### config.mk
export PLATFORM = asap7
export DESIGN_NAME = t05_cb_walker
export DESIGN_NICKNAME = d
export VERILOG_FILES = /design/src/rtl/t05_cb_walker.sv
export SDC_FILE = /design/constraint.sdc
export NUM_CORES = 1
export LEC_CHECK = 0
export BUFFER_PORTS_ARGS = -buffer_cell BUFx2_ASAP7_75t_R
export CAP_MARGIN = 20
export CORE_MARGIN = 1
export CORE_UTILIZATION = 51
export CORNER = WC
export CTS_CLUSTER_DIAMETER = 30
export DETAILED_ROUTE_END_ITERATION = 8
export GPL_ROUTABILITY_DRIVEN = 0
export MAX_ROUTING_LAYER = M5
export PLACE_DENSITY = 0.68
export RECOVER_POWER = 50
export SETUP_SLACK_MARGIN = 10.0
export SLEW_MARGIN = 10
export SYNTH_ARGS = -nofsm -noshare
export SYNTH_HDL_FRONTEND = slang
export SYNTH_SLANG_ARGS = --single-unit
### constraint.sdc
# times in ps, capacitances in fF
create_clock -name clk -period 835 [get_ports clk]
set_input_delay 125.25 -clock clk [delete_from_list [all_inputs] [get_ports clk]]
set_output_delay 125.25 -clock clk [all_outputs]
set_load 2 [all_outputs]
### src/rtl/t05_cb_walker.sv
// Huffman codebook walker: depth-first, left-first walk of the built tree,
// emitting one {char, code, len} codeword per character leaf.
module t05_cb_walker #(
    parameter int CODE_W = 16,
    parameter int LEN_W  = $clog2(CODE_W + 1)
) (
    input  logic              clk,
    input  logic              rst,
    input  logic              CB_en,
    input  logic [6:0]        root_idx,
    output logic              rd_req,
    output logic [6:0]        rd_addr,
    input  logic [70:0]       rd_data,
    input  logic              rd_valid,
    output logic              cw_valid,
    input  logic              cw_ready,
    output logic [7:0]        cw_char,
    output logic [CODE_W-1:0] cw_code,
    output logic [LEN_W-1:0]  cw_len,
    output logic              CB_finished,
    output logic              ERROR,
    output logic [2:0]        state_reg
);
    localparam int SP_W = (CODE_W > 1) ? $clog2(CODE_W) : 1;
    localparam logic [8:0] CHILD_NULL = 9'h180;

    typedef enum logic [2:0] {
        IDLE  = 3'd0,
        FETCH = 3'd1,
        EXAM  = 3'd2,
        EMIT  = 3'd3,
        ADV   = 3'd4,
        DONE  = 3'd5,
        ERR   = 3'd6
    } state_t;

    state_t            state, state_nxt;
    logic [SP_W-1:0]   sp;
    logic [6:0]        stack_idx [CODE_W];
    logic [CODE_W-1:0] side;
    logic              returning;
    logic [17:0]       node_kids;
    logic [8:0]        child;
    logic              child_null, child_leaf;
    logic [CODE_W-1:0] code_nxt;
    logic [6:0]        fetch_addr_nxt;
    logic              unused_sum;

    // Only the two child pointers are needed once the index has been checked.
    assign unused_sum = ^rd_data[45:0];
    assign state_reg  = state;

    always_comb begin
        child      = side[sp] ? node_kids[8:0] : node_kids[17:9];
        child_null = (child == CHILD_NULL);
        child_leaf = ~child[8];
        // Shift in side[0] first so the root decision lands at bit len-1.
        code_nxt = '0;
        for (int i = 0; i < CODE_W; i++) begin
            if (i <= int'(sp)) code_nxt = {code_nxt[CODE_W-2:0], side[i]};
        end
    end

    always_comb begin
        state_nxt      = state;
        fetch_addr_nxt = rd_addr;
        case (state)
            IDLE: if (CB_en) begin
                state_nxt      = FETCH;
                fetch_addr_nxt = root_idx;
            end
            FETCH: if (rd_valid) begin
                if (rd_data[70:64] != rd_addr) state_nxt = ERR;
                else if (returning)            state_nxt = ADV;
                else                           state_nxt = EXAM;
            end
            EXAM: begin
                if (child_null)                   state_nxt = ADV;
                else if (child_leaf)              state_nxt = EMIT;
                else if (int'(sp) + 2 > CODE_W)   state_nxt = ERR;
                else begin
                    state_nxt      = FETCH;
                    fetch_addr_nxt = child[6:0];
                end
            end
            EMIT: if (cw_ready) state_nxt = ADV;
            ADV: begin
                if (!side[sp])    state_nxt = EXAM;
                else if (sp == '0) state_nxt = DONE;
                else begin
                    state_nxt      = FETCH;
                    fetch_addr_nxt = stack_idx[sp - SP_W'(1)];
                end
            end
            DONE:    if (!CB_en) state_nxt = IDLE;
            ERR:     state_nxt = ERR;
            default: state_nxt = IDLE;
        endcase
    end

    always_ff @(posedge clk) begin
        if (rst) begin
            state       <= IDLE;
            sp          <= '0;
            side        <= '0;
            returning   <= 1'b0;
            node_kids   <= '0;
            for (int i = 0; i < CODE_W; i++) stack_idx[i] <= '0;
            rd_req      <= 1'b0;
            rd_addr     <= '0;
            cw_valid    <= 1'b0;
            cw_char     <= '0;
            cw_code     <= '0;
            cw_len      <= '0;
            CB_finished <= 1'b0;
            ERROR       <= 1'b0;
        end else begin
            state       <= state_nxt;
            rd_req      <= (state_nxt == FETCH);
            rd_addr     <= fetch_addr_nxt;
            cw_valid    <= (state_nxt == EMIT);
            CB_finished <= (state_nxt == DONE);
            ERROR       <= (state_nxt == ERR);
            case (state)
                IDLE: if (CB_en) begin
                    stack_idx[0] <= root_idx;
                    side[0]      <= 1'b0;
                    sp           <= '0;
                    returning    <= 1'b0;
                end
                FETCH: if (rd_valid) begin
                    node_kids <= rd_data[63:46];
                    returning <= 1'b0;
                end
                EXAM: begin
                    if (state_nxt == EMIT) begin
                        cw_char <= child[7:0];
                        cw_code <= code_nxt;
                        cw_len  <= LEN_W'(int'(sp) + 1);
                    end else if (state_nxt == FETCH) begin
                        sp                         <= sp + SP_W'(1);
                        stack_idx[sp + SP_W'(1)]   <= child[6:0];
                        side[sp + SP_W'(1)]        <= 1'b0;
                    end
                end
                ADV: begin
                    if (!side[sp]) side[sp] <= 1'b1;
                    else if (state_nxt == FETCH) begin
                        sp        <= sp - SP_W'(1);
                        returning <= 1'b1;
                    end
                end
                default: ;
            endcase
        end
    end
endmodule

==> parameters.txt, run 1 <==
Parameter                              Value

Global routing
  Maximum number of pins on one net before global-route repair ... 80
  Global-route wire length before repair ... between 6000 and 7000 microns
  Vias in the first global route ... roughly 12k
  Overflow left after global routing ... 0
  GR Util All Layers ... 0.156

Setup path
  CP max stage cell ... DFFHQNx3_ASAP7_75t_R
  Buffering stage count on the worst path with inverters included ... 1
  Data required, critical path ... about 950 ps
  Data arrival, critical path ... 927 ps
  Largest delay contributor family on the critical path ... compound AO/OA/AOI/OAI gates
  Critical Path Start Type ... flip-flop
  Critical Path, Cell by Cell ... OA211x2, OA21x2, AO21x1, NOR2x1, AO211x2, AO31x2, AND5x2, BUFx6f, NAND2x1, AO21x2
  Type of the setup path with the least slack ... reg -> reg
  Critical path endpoint category ... flip-flop
  Maximum single-stage delay on the critical path ... between 150 and 200 ps
  Maximum fanout encountered on the critical timing path ... 48

Cells and area
  Multi-input gate area ... 103 sq um
  Register area ... approximately 57 sq um
  Final non-filler cell area ... 185 sq um
  Leading cell type in the layout, fill and taps excluded ... DFFHQNx1_ASAP7_75t_R
  Filler cell count ... approximately 1.8k
  NumNets Final ... between 1.5k and 2k
  P&R area growth vs syn ... 4.30%
  Core utilization of the finished layout ... 0.542
  Fraction of final layout cells with drive strength greater than 1 ... 0.356
  ANT cells ... 0
  Largest reg by FF count ... stack_idx
  Highest-count cells in the layout ignoring fill and taps ... DFFHQNx1_ASAP7_75t_R (192), AND3x1_ASAP7_75t_R (148), NOR2x1_ASAP7_75t_R (141)
  Largest register FFs ... 112
  Registers with the most flip-flops ... stack_idx: 112 flops, node_kids: 18 flops

Timing
  Setup skew after layout ... between 9 and 10 ps
  Final critical-path setup slack ... ~27 ps
  Final clock period utilization by the worst path ... 0.967
  Setup TNS after final layout ... 0 ps
  Final number of setup-violating endpoints ... 0
  Hold violation count in the final report ... 0
  Pin slew with the least headroom to its limit ... 272 ps
  Clock period minus worst slack ... approximately 800 ps
  Slew headroom ... 0.149
  Unrepaired setup endpoints after global routing ... false
  Highest Clock Rate ... around 1200 MHz
  Slew Viols, Final ... 0

Worst hold path
  Min-delay worst type ... in -> reg

Route
  Drt drc ... 0
  Detailed Route Iter0 Violations ... between 400 and 500
  Avg Vias per Cell ... 8.40
  Overall routed net length ... 4310 microns
  Number of routed nets with antenna violations ... 0
  Number of iterations in the first detailed-routing pass ... 6
  Total number of vias ... roughly 14k
  Routed wirelength normalized by instance count ... roughly 2.6 microns

Clock tree
  Hold_buf cts ... 0
  Number of buffers created by CTS ... 17
  Clk pin slew, worst setup/hold paths ... 29 ps
  Cells resized by post-CTS repair ... 0
  CTS HTree Levels ... 4
  Clock tree from TritonCTS ... built
  Clock root buffer master ... BUFx4_ASAP7_75t_R
  Clock net sink count ... between 150 and 200
  Clock latency on the worst-skew pair ... between 100 and 150 ps
  CTS Buffer Depth ... 2
  Total setup buffers inserted after CTS ... 0

Synthesis
  Number of distinct library cells after synthesis ... a little over 40
  Proportion of netlist area held by the largest area contributor ... 0.319
  Sequential fraction of the synthesis area ... 0.319
  Synthesized netlist net count ... around 1.6k
  Synthesis-stage register bit count ... between 150 and 200
  Cells after Synth ... about 1.5k
  Most used DFF post-synth ... DFFHQNx1_ASAP7_75t_R
  Post-Synthesis Cell Area ... approximately 180 sq um
  Cell types occupying the most area after synthesis ... DFFHQNx1_ASAP7_75t_R (32%), AND3x1_ASAP7_75t_R (7.3%), NOR2x1_ASAP7_75t_R (7.0%), BUFx2_ASAP7_75t_R (6.3%), OA211x2_ASAP7_75t_R (6.3%)
  Biggest area consumer among synthesized cells ... DFFHQNx1_ASAP7_75t_R
  Fraction of registers with async set or reset after synthesis ... 0
  Synthesis warning total ... 1
  Average cell area after synthesis ... around 0.12 sq um

Die
  Number of ports placed on the die boundary ... 126
  Initial Utilization ... 0.520
  Die extent in y ... between 20 and 25 microns
  Horizontal die dimension ... around 21 microns
  Floorplan die area ... between 400 and 500 sq um
  Std-Cell Rows ... between 60 and 70
  Floorplan core area ... ~340 sq um

Power and ir drop
  Cell area power density ... around 4900 mW/mm^2
  Sw frac ... 0.384
  Relative contribution of the clock network to total power ... 0.221
  Overall power consumption ... 913 uW
  Sw power ... approximately 350 uW
  Worst vdd ir ... a little over 2 mV
  Combinational share of power ... 0.460
  P_int ... ~560 uW
  Sequential fraction of design power ... 0.319
  Lkg Pwr ... between 2000 and 3000 nW

Place
  Dpl hpwl ... approximately 3000 microns
  Port bufs ... 79
  Post-Place Worst Slack ... 57.7 ps
  Placed standard-cell area ... ~180 sq um

Run status
  Status ... finished clean

Flow run
  Number of maximum-capacitance constraint violations ... 0
-- cell usage after synthesis, types with 4 or more instances --
library cell          instances
NAND2x1_ASAP7_75t_R         106
AO32x1_ASAP7_75t_R           17
BUFx2_ASAP7_75t_R           153
OR4x1_ASAP7_75t_R             9
AO22x1_ASAP7_75t_R            5
AND2x2_ASAP7_75t_R           66
DFFHQNx1_ASAP7_75t_R        194
AND5x1_ASAP7_75t_R            8
BUFx6f_ASAP7_75t_R            4
OAI21x1_ASAP7_75t_R          14
OA211x2_ASAP7_75t_R          95
BUFx3_ASAP7_75t_R            13
AND4x1_ASAP7_75t_R           11
NOR2x1_ASAP7_75t_R          141
OR2x2_ASAP7_75t_R            22
OR3x1_ASAP7_75t_R            41
OA21x2_ASAP7_75t_R           56
AO21x1_ASAP7_75t_R          108
OA31x2_ASAP7_75t_R            5
INVx1_ASAP7_75t_R            98
AO221x1_ASAP7_75t_R          24
AOI211x1_ASAP7_75t_R         12
AND3x1_ASAP7_75t_R          148
XOR2x2_ASAP7_75t_R            7
AO21x2_ASAP7_75t_R          100
AOI21x1_ASAP7_75t_R          19
-- power by group through the flow --
stage                     sequential, mW  clock (mW)  combinational, mW
after global placement             0.299           0              0.415
after floorplan                    0.291           0              0.356
final                              0.291       0.202              0.420
after detailed placement           0.299           0              0.416
after global routing               0.293       0.209              0.437
after CTS                          0.291       0.203              0.417
-- stage by stage --
stage / instances / hold WS (ps)
global route: 1629 / 31.8
global placement: 1597 / 86.0
CTS: 1629 / 37.6
finish: 1629 / 43.0
detailed placement: 1597 / 86.1
floorplan: 1499 / 82.5
-- path summary, 6_finish.rpt --
| check | startpoint | endpoint | slack, ps | cells after the start |
|---|---|---|---|---|
| max reg2reg | sp[1] | stack_idx[11][5] | 27 | 10 |
| max | sp[1] | stack_idx[11][5] | 27 | 10 |
| min reg2reg | cw_code[13] | cw_code[13] | 86 | 1 |
| min | rd_data[53] | node_kids[7] | 43 | 2 |
-- final cells by class --
cell class	instances	share of cell area
timing repair buffer	132	0.0545
clock buffer	26	0.0315
clock inverter	6	0.00292
multi-input combinational	1036	0.560
sequential	194	0.306
inverter	99	0.0237
tap	136	0.0215
-- logic make-up after synthesis --
family	after synthesis	share of synthesized area
buffers and inverters	269	0.0972
flip-flops	194	0.319
AO/OA/AOI/OAI	470	0.295
XOR/XNOR	9	0.00814
AND/OR/NAND/NOR	557	0.280
-- routing by layer --
| metal | track usage | routed length (microns) |
|---|---|---|
| M2 | 0.302 | 1720 |
| M3 | 0.234 | 2090 |
| M4 | 0.0241 | 424 |
| M5 | 0.0235 | 78 |
| M6 | - | 0 |
| M7 | - | 0 |
Note: power is estimated with default switching activity, not from simulation.
==> inputs of run 2 (changes only) <==
- BUFFER_PORTS_ARGS: -buffer_cell BUFx2_ASAP7_75t_R -> -buffer_cell BUFx4_ASAP7_75t_R
- SETUP_SLACK_MARGIN: 10.0 -> 20.0
==> run 2 against run 1 <==
  * Maximum frequency up 0.50%
  * Sequential power barely moved
  * Power is 0.86% lower
  * Register-to-register slack gained 4 ps
  * Wire length rose by 0.51%
  * Worst setup slack better by 4.0 ps
  * Final cell count is the same
  * Via count down 0.72%
  * Largest cell class unchanged
  * Count of clock-buffer cells in the layout fell by 2
  * Flip-flop and latch count did not move
  * Combinational power up 3%
==> parameters.txt, run 2 (synthesis results as in run 1) <==
Parameter                              Value

Setup path
  Type of the setup path with the least slack ... reg -> reg (unchanged)
  Maximum single-stage delay on the critical path ... 128 ps (was 172 ps)
  CP max stage cell ... DFFHQNx2_ASAP7_75t_R (was DFFHQNx3_ASAP7_75t_R)
  Worst-case register-to-register setup slack ... 31 ps (was 27 ps)
  Maximum fanout encountered on the critical timing path ... 26 (was 48)
  Critical path endpoint category ... flip-flop (unchanged)
  Critical Path Start Type ... flip-flop (unchanged)
  Data arrival, critical path ... 911 ps (was 927 ps)
  Data required, critical path ... 943 ps (was 955 ps)
  Most used cell, CP ... BUFx2_ASAP7_75t_R
  Critical Path, Cell by Cell ... BUFx2, AND2x2, AO21x1, NOR2x1, AO21x1, BUFx2, NAND2x1, BUFx2, OR4x1, OA21x2, NOR2x1 (was OA211x2, OA21x2, AO21x1, NOR2x1, AO211x2, AO31x2, AND5x2, BUFx6f, NAND2x1, AO21x2)

Cells and area
  Largest reg by FF count ... stack_idx (unchanged)
  NumNets Final ... 1563 (unchanged)
  Largest register FFs ... 112 (unchanged)
  Filler cell count ... 1821 (was 1770)
  P&R area growth vs syn ... 5.27% (was 4.30%)
  Highest-count cells in the layout ignoring fill and taps ... DFFHQNx1_ASAP7_75t_R (190), AND3x1_ASAP7_75t_R (148), NOR2x1_ASAP7_75t_R (141) (was DFFHQNx1_ASAP7_75t_R (192), AND3x1_ASAP7_75t_R (148), NOR2x1_ASAP7_75t_R (141))
  Leading cell type in the layout, fill and taps excluded ... DFFHQNx1_ASAP7_75t_R (unchanged)
  ANT cells ... 0 (unchanged)
  Fraction of final layout cells with drive strength greater than 1 ... 0.358 (was 0.356)
  Registers with the most flip-flops ... stack_idx: 112 flops, node_kids: 18 flops (unchanged)

Clock tree
  CTS HTree Levels ... 4 (unchanged)
  Number of buffers created by CTS ... 17 (unchanged)
  Clock tree from TritonCTS ... built (unchanged)
  Clock root buffer master ... BUFx4_ASAP7_75t_R (unchanged)
  CTS Buffer Depth ... 2 (unchanged)
  Clk pin slew, worst setup/hold paths ... 27 ps (was 29 ps)
  Clock latency on the worst-skew pair ... 133 ps (was 130 ps)
  Clock net sink count ... 194 (unchanged)
  Total setup buffers inserted after CTS ... 0 (unchanged)

Power and ir drop
  Worst vdd ir ... 2.04 mV (was 2.03 mV)
  Overall power consumption ... 905 uW (was 913 uW)
  Lkg Pwr ... 2720 nW (was 2640 nW)
  Cell area power density ... 4850 mW/mm^2 (was 4940 mW/mm^2)

Die
  Horizontal die dimension ... 20.6 microns (unchanged)
  Floorplan die area ... 426 sq um (unchanged)
  Number of ports placed on the die boundary ... 126 (unchanged)
  Initial Utilization ... 0.520 (unchanged)
  Floorplan core area ... 341 sq um (unchanged)
  Std-Cell Rows ... 68 (unchanged)
  Die extent in y ... 20.6 microns (unchanged)

Flow run
  Number of maximum-capacitance constraint violations ... 0 (unchanged)

Global routing
  Overflow left after global routing ... 0 (unchanged)
  Maximum number of pins on one net before global-route repair ... 76 (was 80)
  Global-route wire length before repair ... 6570 microns (was 6540 microns)
  Vias in the first global route ... 11.8k (about the same)
  GR Util All Layers ... 0.157 (was 0.156)

Timing
  Pin slew with the least headroom to its limit ... 269 ps (was 272 ps)
  Hold violation count in the final report ... 0 (unchanged)
  Unrepaired setup endpoints after global routing ... false (unchanged)
  Final clock period utilization by the worst path ... 0.962 (was 0.967)
  Highest Clock Rate ... 1240 MHz (about the same)
  Slew Viols, Final ... 0 (unchanged)
  Slew headroom ... 0.159 (was 0.149)
  Setup TNS after final layout ... 0 ps (unchanged)
  Clock period minus worst slack ... 804 ps (was 808 ps)
  Setup skew after layout ... 8.80 ps (was 9.55 ps)
  Final number of setup-violating endpoints ... 0 (unchanged)

Route
  Routed wirelength normalized by instance count ... 2.66 microns (was 2.65 microns)
  Total number of vias ... 13.6k (was 13.7k)
  Number of iterations in the first detailed-routing pass ... 5 (was 6)
  Avg Vias per Cell ... 8.34 (was 8.40)
  Detailed Route Iter0 Violations ... 400 (was 402)
  Drt drc ... 0 (unchanged)
  Number of routed nets with antenna violations ... 0 (unchanged)
  Overall routed net length ... 4340 microns (was 4310 microns)

Worst hold path
  Min-delay worst type ... in -> reg (unchanged)

Run status
  Status ... finished clean (unchanged)

Place
  Port bufs ... 79 (unchanged)
  Dpl hpwl ... 2960 microns (was 2970 microns)
## run 2: cell count changes in the layout (fill, tap and decap cells not counted), moves of 2 or more
cell	before	now
DFFHQNx2_ASAP7_75t_R	1	3
BUFx5_ASAP7_75t_R	6	4
BUFx4_ASAP7_75t_R	1	80
BUFx24_ASAP7_75t_R	4	2
DFFHQNx1_ASAP7_75t_R	192	190
BUFx2_ASAP7_75t_R	122	44
## run 2: what timing repair did
| action | CTS | global route |
|---|---|---|
| hold buffers | 0 | 0 |
| setup endpoints to repair | 0 | 22 |
| gates resized for setup | 0 | 2 |
| hold endpoints to repair | 0 | 0 |
## run 2: worst paths after layout
| path | start | end | cells after the start |
|---|---|---|---|
| setup / recovery | sp[2] | cw_code[15] | 11 |
| hold / removal | rst | cw_len[1] | 2 |
| setup reg to reg | sp[2] | cw_code[15] | 11 |
| hold reg to reg | cw_code[13] | cw_code[13] | 1 |
## run 2: power breakdown
part	switching, mW	total, mW	internal (mW)
clock	0.0830	0.181	0.0982
sequential	0.0245	0.292	0.267
combinational	0.244	0.431	0.186
## run 2: through the flow
step	hold WS, ps	instance area (sq um)	util	std cells	setup WS (ps)
after CTS	36.0	187	0.547	1629	48.1
after detailed placement	85.3	181	0.530	1597	57.9
after global routing	32.8	187	0.547	1629	15.1
after floorplan	82.5	177	-	1499	150
final	36.2	187	0.547	1629	31.5
after global placement	86.0	181	0.530	1597	57.5
## run 2: layout make-up
cell class	instances	area, sq um	area share
sequential	194	56.6	0.304
multi-input combinational	1036	103	0.554
timing repair buffer	132	12.4	0.0663
clock buffer	24	4.83	0.0259
inverter	99	4.39	0.0235
tap	136	3.97	0.0213
clock inverter	8	0.933	0.00500
## run 2: routing by layer
metal / vias up / routed length [microns] / track usage
M1: 5153 / - / -
M2: 7516 / 1740 / 0.303
M3: 815 / 2080 / 0.238
M4: 102 / 415 / 0.0230
M5: 0 / 92 / 0.0246
M6: 0 / 0 / -
M7: - / 0 / -
## run 2: critical path, delay by kind of cell (launching register included)
| kind | cells | cell delay [ps] |
|---|---|---|
| AOI/OAI and AO/OA | 3 | 138 |
| buffers and inverters | 3 | 241 |
| and+or+nand+nor | 5 | 260 |
| DFF | 1 | 128 |
==> inputs of run 3 (changes only) <==
- CAP_MARGIN: 20 -> not set
- GPL_TIMING_DRIVEN: not set -> 0
- SETUP_SLACK_MARGIN: 20.0 -> 50.0
==> run 3 against run 2 <==
  * Die area unchanged
  * Design area increased by 4.4%
  * First-iteration DRC count is 3.5% lower
  * Critical endpoint is now stack_idx[2][1]
  * Clock skew rose by 0.80 ps
  * Register-to-register slack improved by 19 ps
  * Maximum frequency grew 2.4%
  * Power up 3.6%
  * Largest power group unchanged
==> parameters.txt, run 3 (synthesis results as in run 1) <==
Parameter                              Value

Run status
  Status ... finished clean (unchanged)

Setup path
  CP max stage cell ... DFFHQNx1_ASAP7_75t_R (was DFFHQNx2_ASAP7_75t_R)
  Critical Path, Cell by Cell ... BUFx2, NAND2x1, OA211x2, OA21x2, AO21x1, NOR2x1, BUFx2, OA31x2, OA31x2, AND5x2, BUFx6f, BUFx3, AND3x1, AO21x2 (was BUFx2, AND2x2, AO21x1, NOR2x1, AO21x1, BUFx2, NAND2x1, BUFx2, OR4x1, OA21x2, NOR2x1)
  Reg-to-reg startpoint ... sp[1] (was sp[2])
  Buffering stage count on the worst path with inverters included ... 4 (was 3)
  Type of the setup path with the least slack ... reg -> reg (unchanged)
  Largest delay contributor family on the critical path ... compound AO/OA/AOI/OAI gates (was simple AND/OR/NAND/NOR gates)
  Count of cell instances traversed by the critical path ... 14 (was 11)
  R2r worst-path depth ... 14 (was 11)
  Critical Path Start Type ... flip-flop (unchanged)
  Critical path endpoint category ... flip-flop (unchanged)
  Data arrival, critical path ... 892 ps (was 911 ps)
  Maximum single-stage delay on the critical path ... 113 ps (was 128 ps)
  Data required, critical path ... 942 ps (was 943 ps)
  Reg2Reg Capture Point ... stack_idx[2][1] (was cw_code[15])
  Worst-case register-to-register setup slack ... 50 ps (was 31 ps)
  Maximum fanout encountered on the critical timing path ... 10 (was 26)

Timing
  Min Hold Slack ... 76.4 ps (was 36.2 ps)
  Highest Clock Rate ... 1270 MHz (was 1240 MHz)
  Setup skew after layout ... 9.61 ps (was 8.80 ps)
  Setup TNS after final layout ... 0 ps (unchanged)
  Pin slew with the least headroom to its limit ... 160 ps (was 269 ps)
  Slew Viols, Final ... 0 (unchanged)
  Clock period minus worst slack ... 785 ps (was 804 ps)
  Final critical-path setup slack ... 50.1 ps (was 31.5 ps)
  Hold violation count in the final report ... 0 (unchanged)
  Unrepaired setup endpoints after global routing ... false (unchanged)
  Final number of setup-violating endpoints ... 0 (unchanged)
  Slew headroom ... 0.500 (was 0.159)
  Final clock period utilization by the worst path ... 0.940 (was 0.962)

Cells and area
  Largest reg by FF count ... stack_idx (unchanged)
  Largest register FFs ... 112 (unchanged)
  Fraction of final layout cells with drive strength greater than 1 ... 0.402 (was 0.358)
  P&R area growth vs syn ... 9.87% (was 5.27%)
  NumNets Final ... 1687 (was 1563)
  Leading cell type in the layout, fill and taps excluded ... DFFHQNx1_ASAP7_75t_R (unchanged)
  ANT cells ... 0 (unchanged)
  Number of standard cells in the layout, taps in and fillers out ... 1749 (was 1629)
  Highest-count cells in the layout ignoring fill and taps ... DFFHQNx1_ASAP7_75t_R (194), BUFx2_ASAP7_75t_R (161), AND3x1_ASAP7_75t_R (148) (was DFFHQNx1_ASAP7_75t_R (190), AND3x1_ASAP7_75t_R (148), NOR2x1_ASAP7_75t_R (141))
  Registers with the most flip-flops ... stack_idx: 112 flops, node_kids: 18 flops (unchanged)

Clock tree
  CTS HTree Levels ... 4 (unchanged)
  Clock tree from TritonCTS ... built (unchanged)
  Clock net sink count ... 194 (unchanged)
  Number of buffers created by CTS ... 17 (unchanged)
  Clock root buffer master ... BUFx4_ASAP7_75t_R (unchanged)
  CTS Buffer Depth ... 2 (unchanged)
  Clock latency on the worst-skew pair ... 131 ps (was 133 ps)
  Hold_buf cts ... 0 (unchanged)
  Clk pin slew, worst setup/hold paths ... 27 ps (about the same)

Die
  Initial Utilization ... 0.520 (unchanged)
  Std-Cell Rows ... 68 (unchanged)
  Horizontal die dimension ... 20.6 microns (unchanged)
  Die extent in y ... 20.6 microns (unchanged)
  Floorplan core area ... 341 sq um (unchanged)
  Floorplan die area ... 426 sq um (unchanged)
  Number of ports placed on the die boundary ... 126 (unchanged)

Power and ir drop
  Lkg Pwr ... 2920 nW (was 2720 nW)
  Overall power consumption ... 937 uW (was 905 uW)
  Worst vdd ir ... 1.80 mV (was 2.04 mV)
  Cell area power density ... 4810 mW/mm^2 (was 4850 mW/mm^2)

Place
  Placed cell count ... 1713 (was 1597)
  Port bufs ... 78 (was 79)
  Post-Place Worst Slack ... 77.3 ps (was 57.9 ps)
  Dpl hpwl ... 3960 microns (was 2960 microns)

Route
  Drt drc ... 0 (unchanged)
  Total number of vias ... 14.9k (was 13.6k)
  Number of routed nets with antenna violations ... 0 (unchanged)
  Detailed Route Iter0 Violations ... 386 (was 400)
  Overall routed net length ... 5340 microns (was 4340 microns)
  Avg Vias per Cell ... 8.53 (was 8.34)
  Routed wirelength normalized by instance count ... 3.05 microns (was 2.66 microns)
  Number of iterations in the first detailed-routing pass ... 4 (was 5)

Worst hold path
  Number of cells on the worst hold path ... 3 (was 2)
  Hold Path End ... side[2] (was cw_len[1])
  HP Start ... rst (unchanged)
  Min-delay worst type ... in -> reg (unchanged)

Global routing
  Overflow left after global routing ... 0 (unchanged)
  Vias in the first global route ... 12.7k (was 11.8k)
  GR Util All Layers ... 0.193 (was 0.157)
  Global-route wire length before repair ... 7720 microns (was 6570 microns)
  Maximum number of pins on one net before global-route repair ... 17 (was 76)

Flow run
  Number of maximum-capacitance constraint violations ... 0 (unchanged)
[run 3: cell types whose count changed in the layout (fill, tap and decap cells not counted), sizes merged]
cell / before / now
CKINVDC: 1 / 0
BUF: 156 / 278
INV: 106 / 105
[run 3: worst min-delay path: stages]
cell	delay, ps
BUFx2_ASAP7_75t_R	41
NOR2x1_ASAP7_75t_R	25
AO21x1_ASAP7_75t_R	32
[run 3: stage by stage]
step                instance area (sq um)   util
detailed placement                    189  0.555
CTS                                   194  0.569
global route                          195  0.571
floorplan                             177      -
global placement                      189  0.555
finish                                195  0.571
[run 3: worst max-delay path by stage]
stage           from               to  slack [ps]
6_report       sp[1]  stack_idx[2][1]          50
5_1_grt        sp[1]  stack_idx[2][1]          36
4_1_cts        sp[1]  stack_idx[2][1]          73
3_5_place_dp   sp[1]  stack_idx[2][1]          77
3_3_place_gp   sp[1]  stack_idx[2][5]          83
2_1_floorplan  sp[1]  stack_idx[2][0]         150
[run 3: per-layer routing]
| layer | vias to the layer above | global-route usage | routed length, microns |
|---|---|---|---|
| M4 | 147 | 0.0294 | 682 |
| M7 | - | - | 0 |
| M6 | 0 | - | 0 |
| M5 | 0 | 0.0340 | 148 |
| M2 | 8158 | 0.358 | 1950 |
| M1 | 5397 | - | - |
| M3 | 1219 | 0.297 | 2560 |
[run 3: what timing repair did]
| item | 4_1_cts | 5_1_grt |
|---|---|---|
| setup buffers | 0 | 8 |
| gates resized for setup | 0 | 0 |
| setup endpoints to repair | 0 | 9 |
| hold endpoints to repair | 0 | 0 |
[run 3: area by class of cell]
cell class / instances / area [sq um]
clock inverters: 6 / 0.539
clock buffers: 22 / 4.49
inverters: 99 / 4.34
flip-flops and latches: 194 / 56.6
multi-input cells: 1036 / 103
plain buffers: 170 / 12.8
well taps: 136 / 3.97
repair buffers: 86 / 8.57
fillers: 1909 / 146
[run 3: report_power, final]
group	total (mW)	switching [mW]	internal (mW)
combinational	0.480	0.272	0.206
sequential	0.286	0.0188	0.267
clock	0.171	0.0797	0.0912
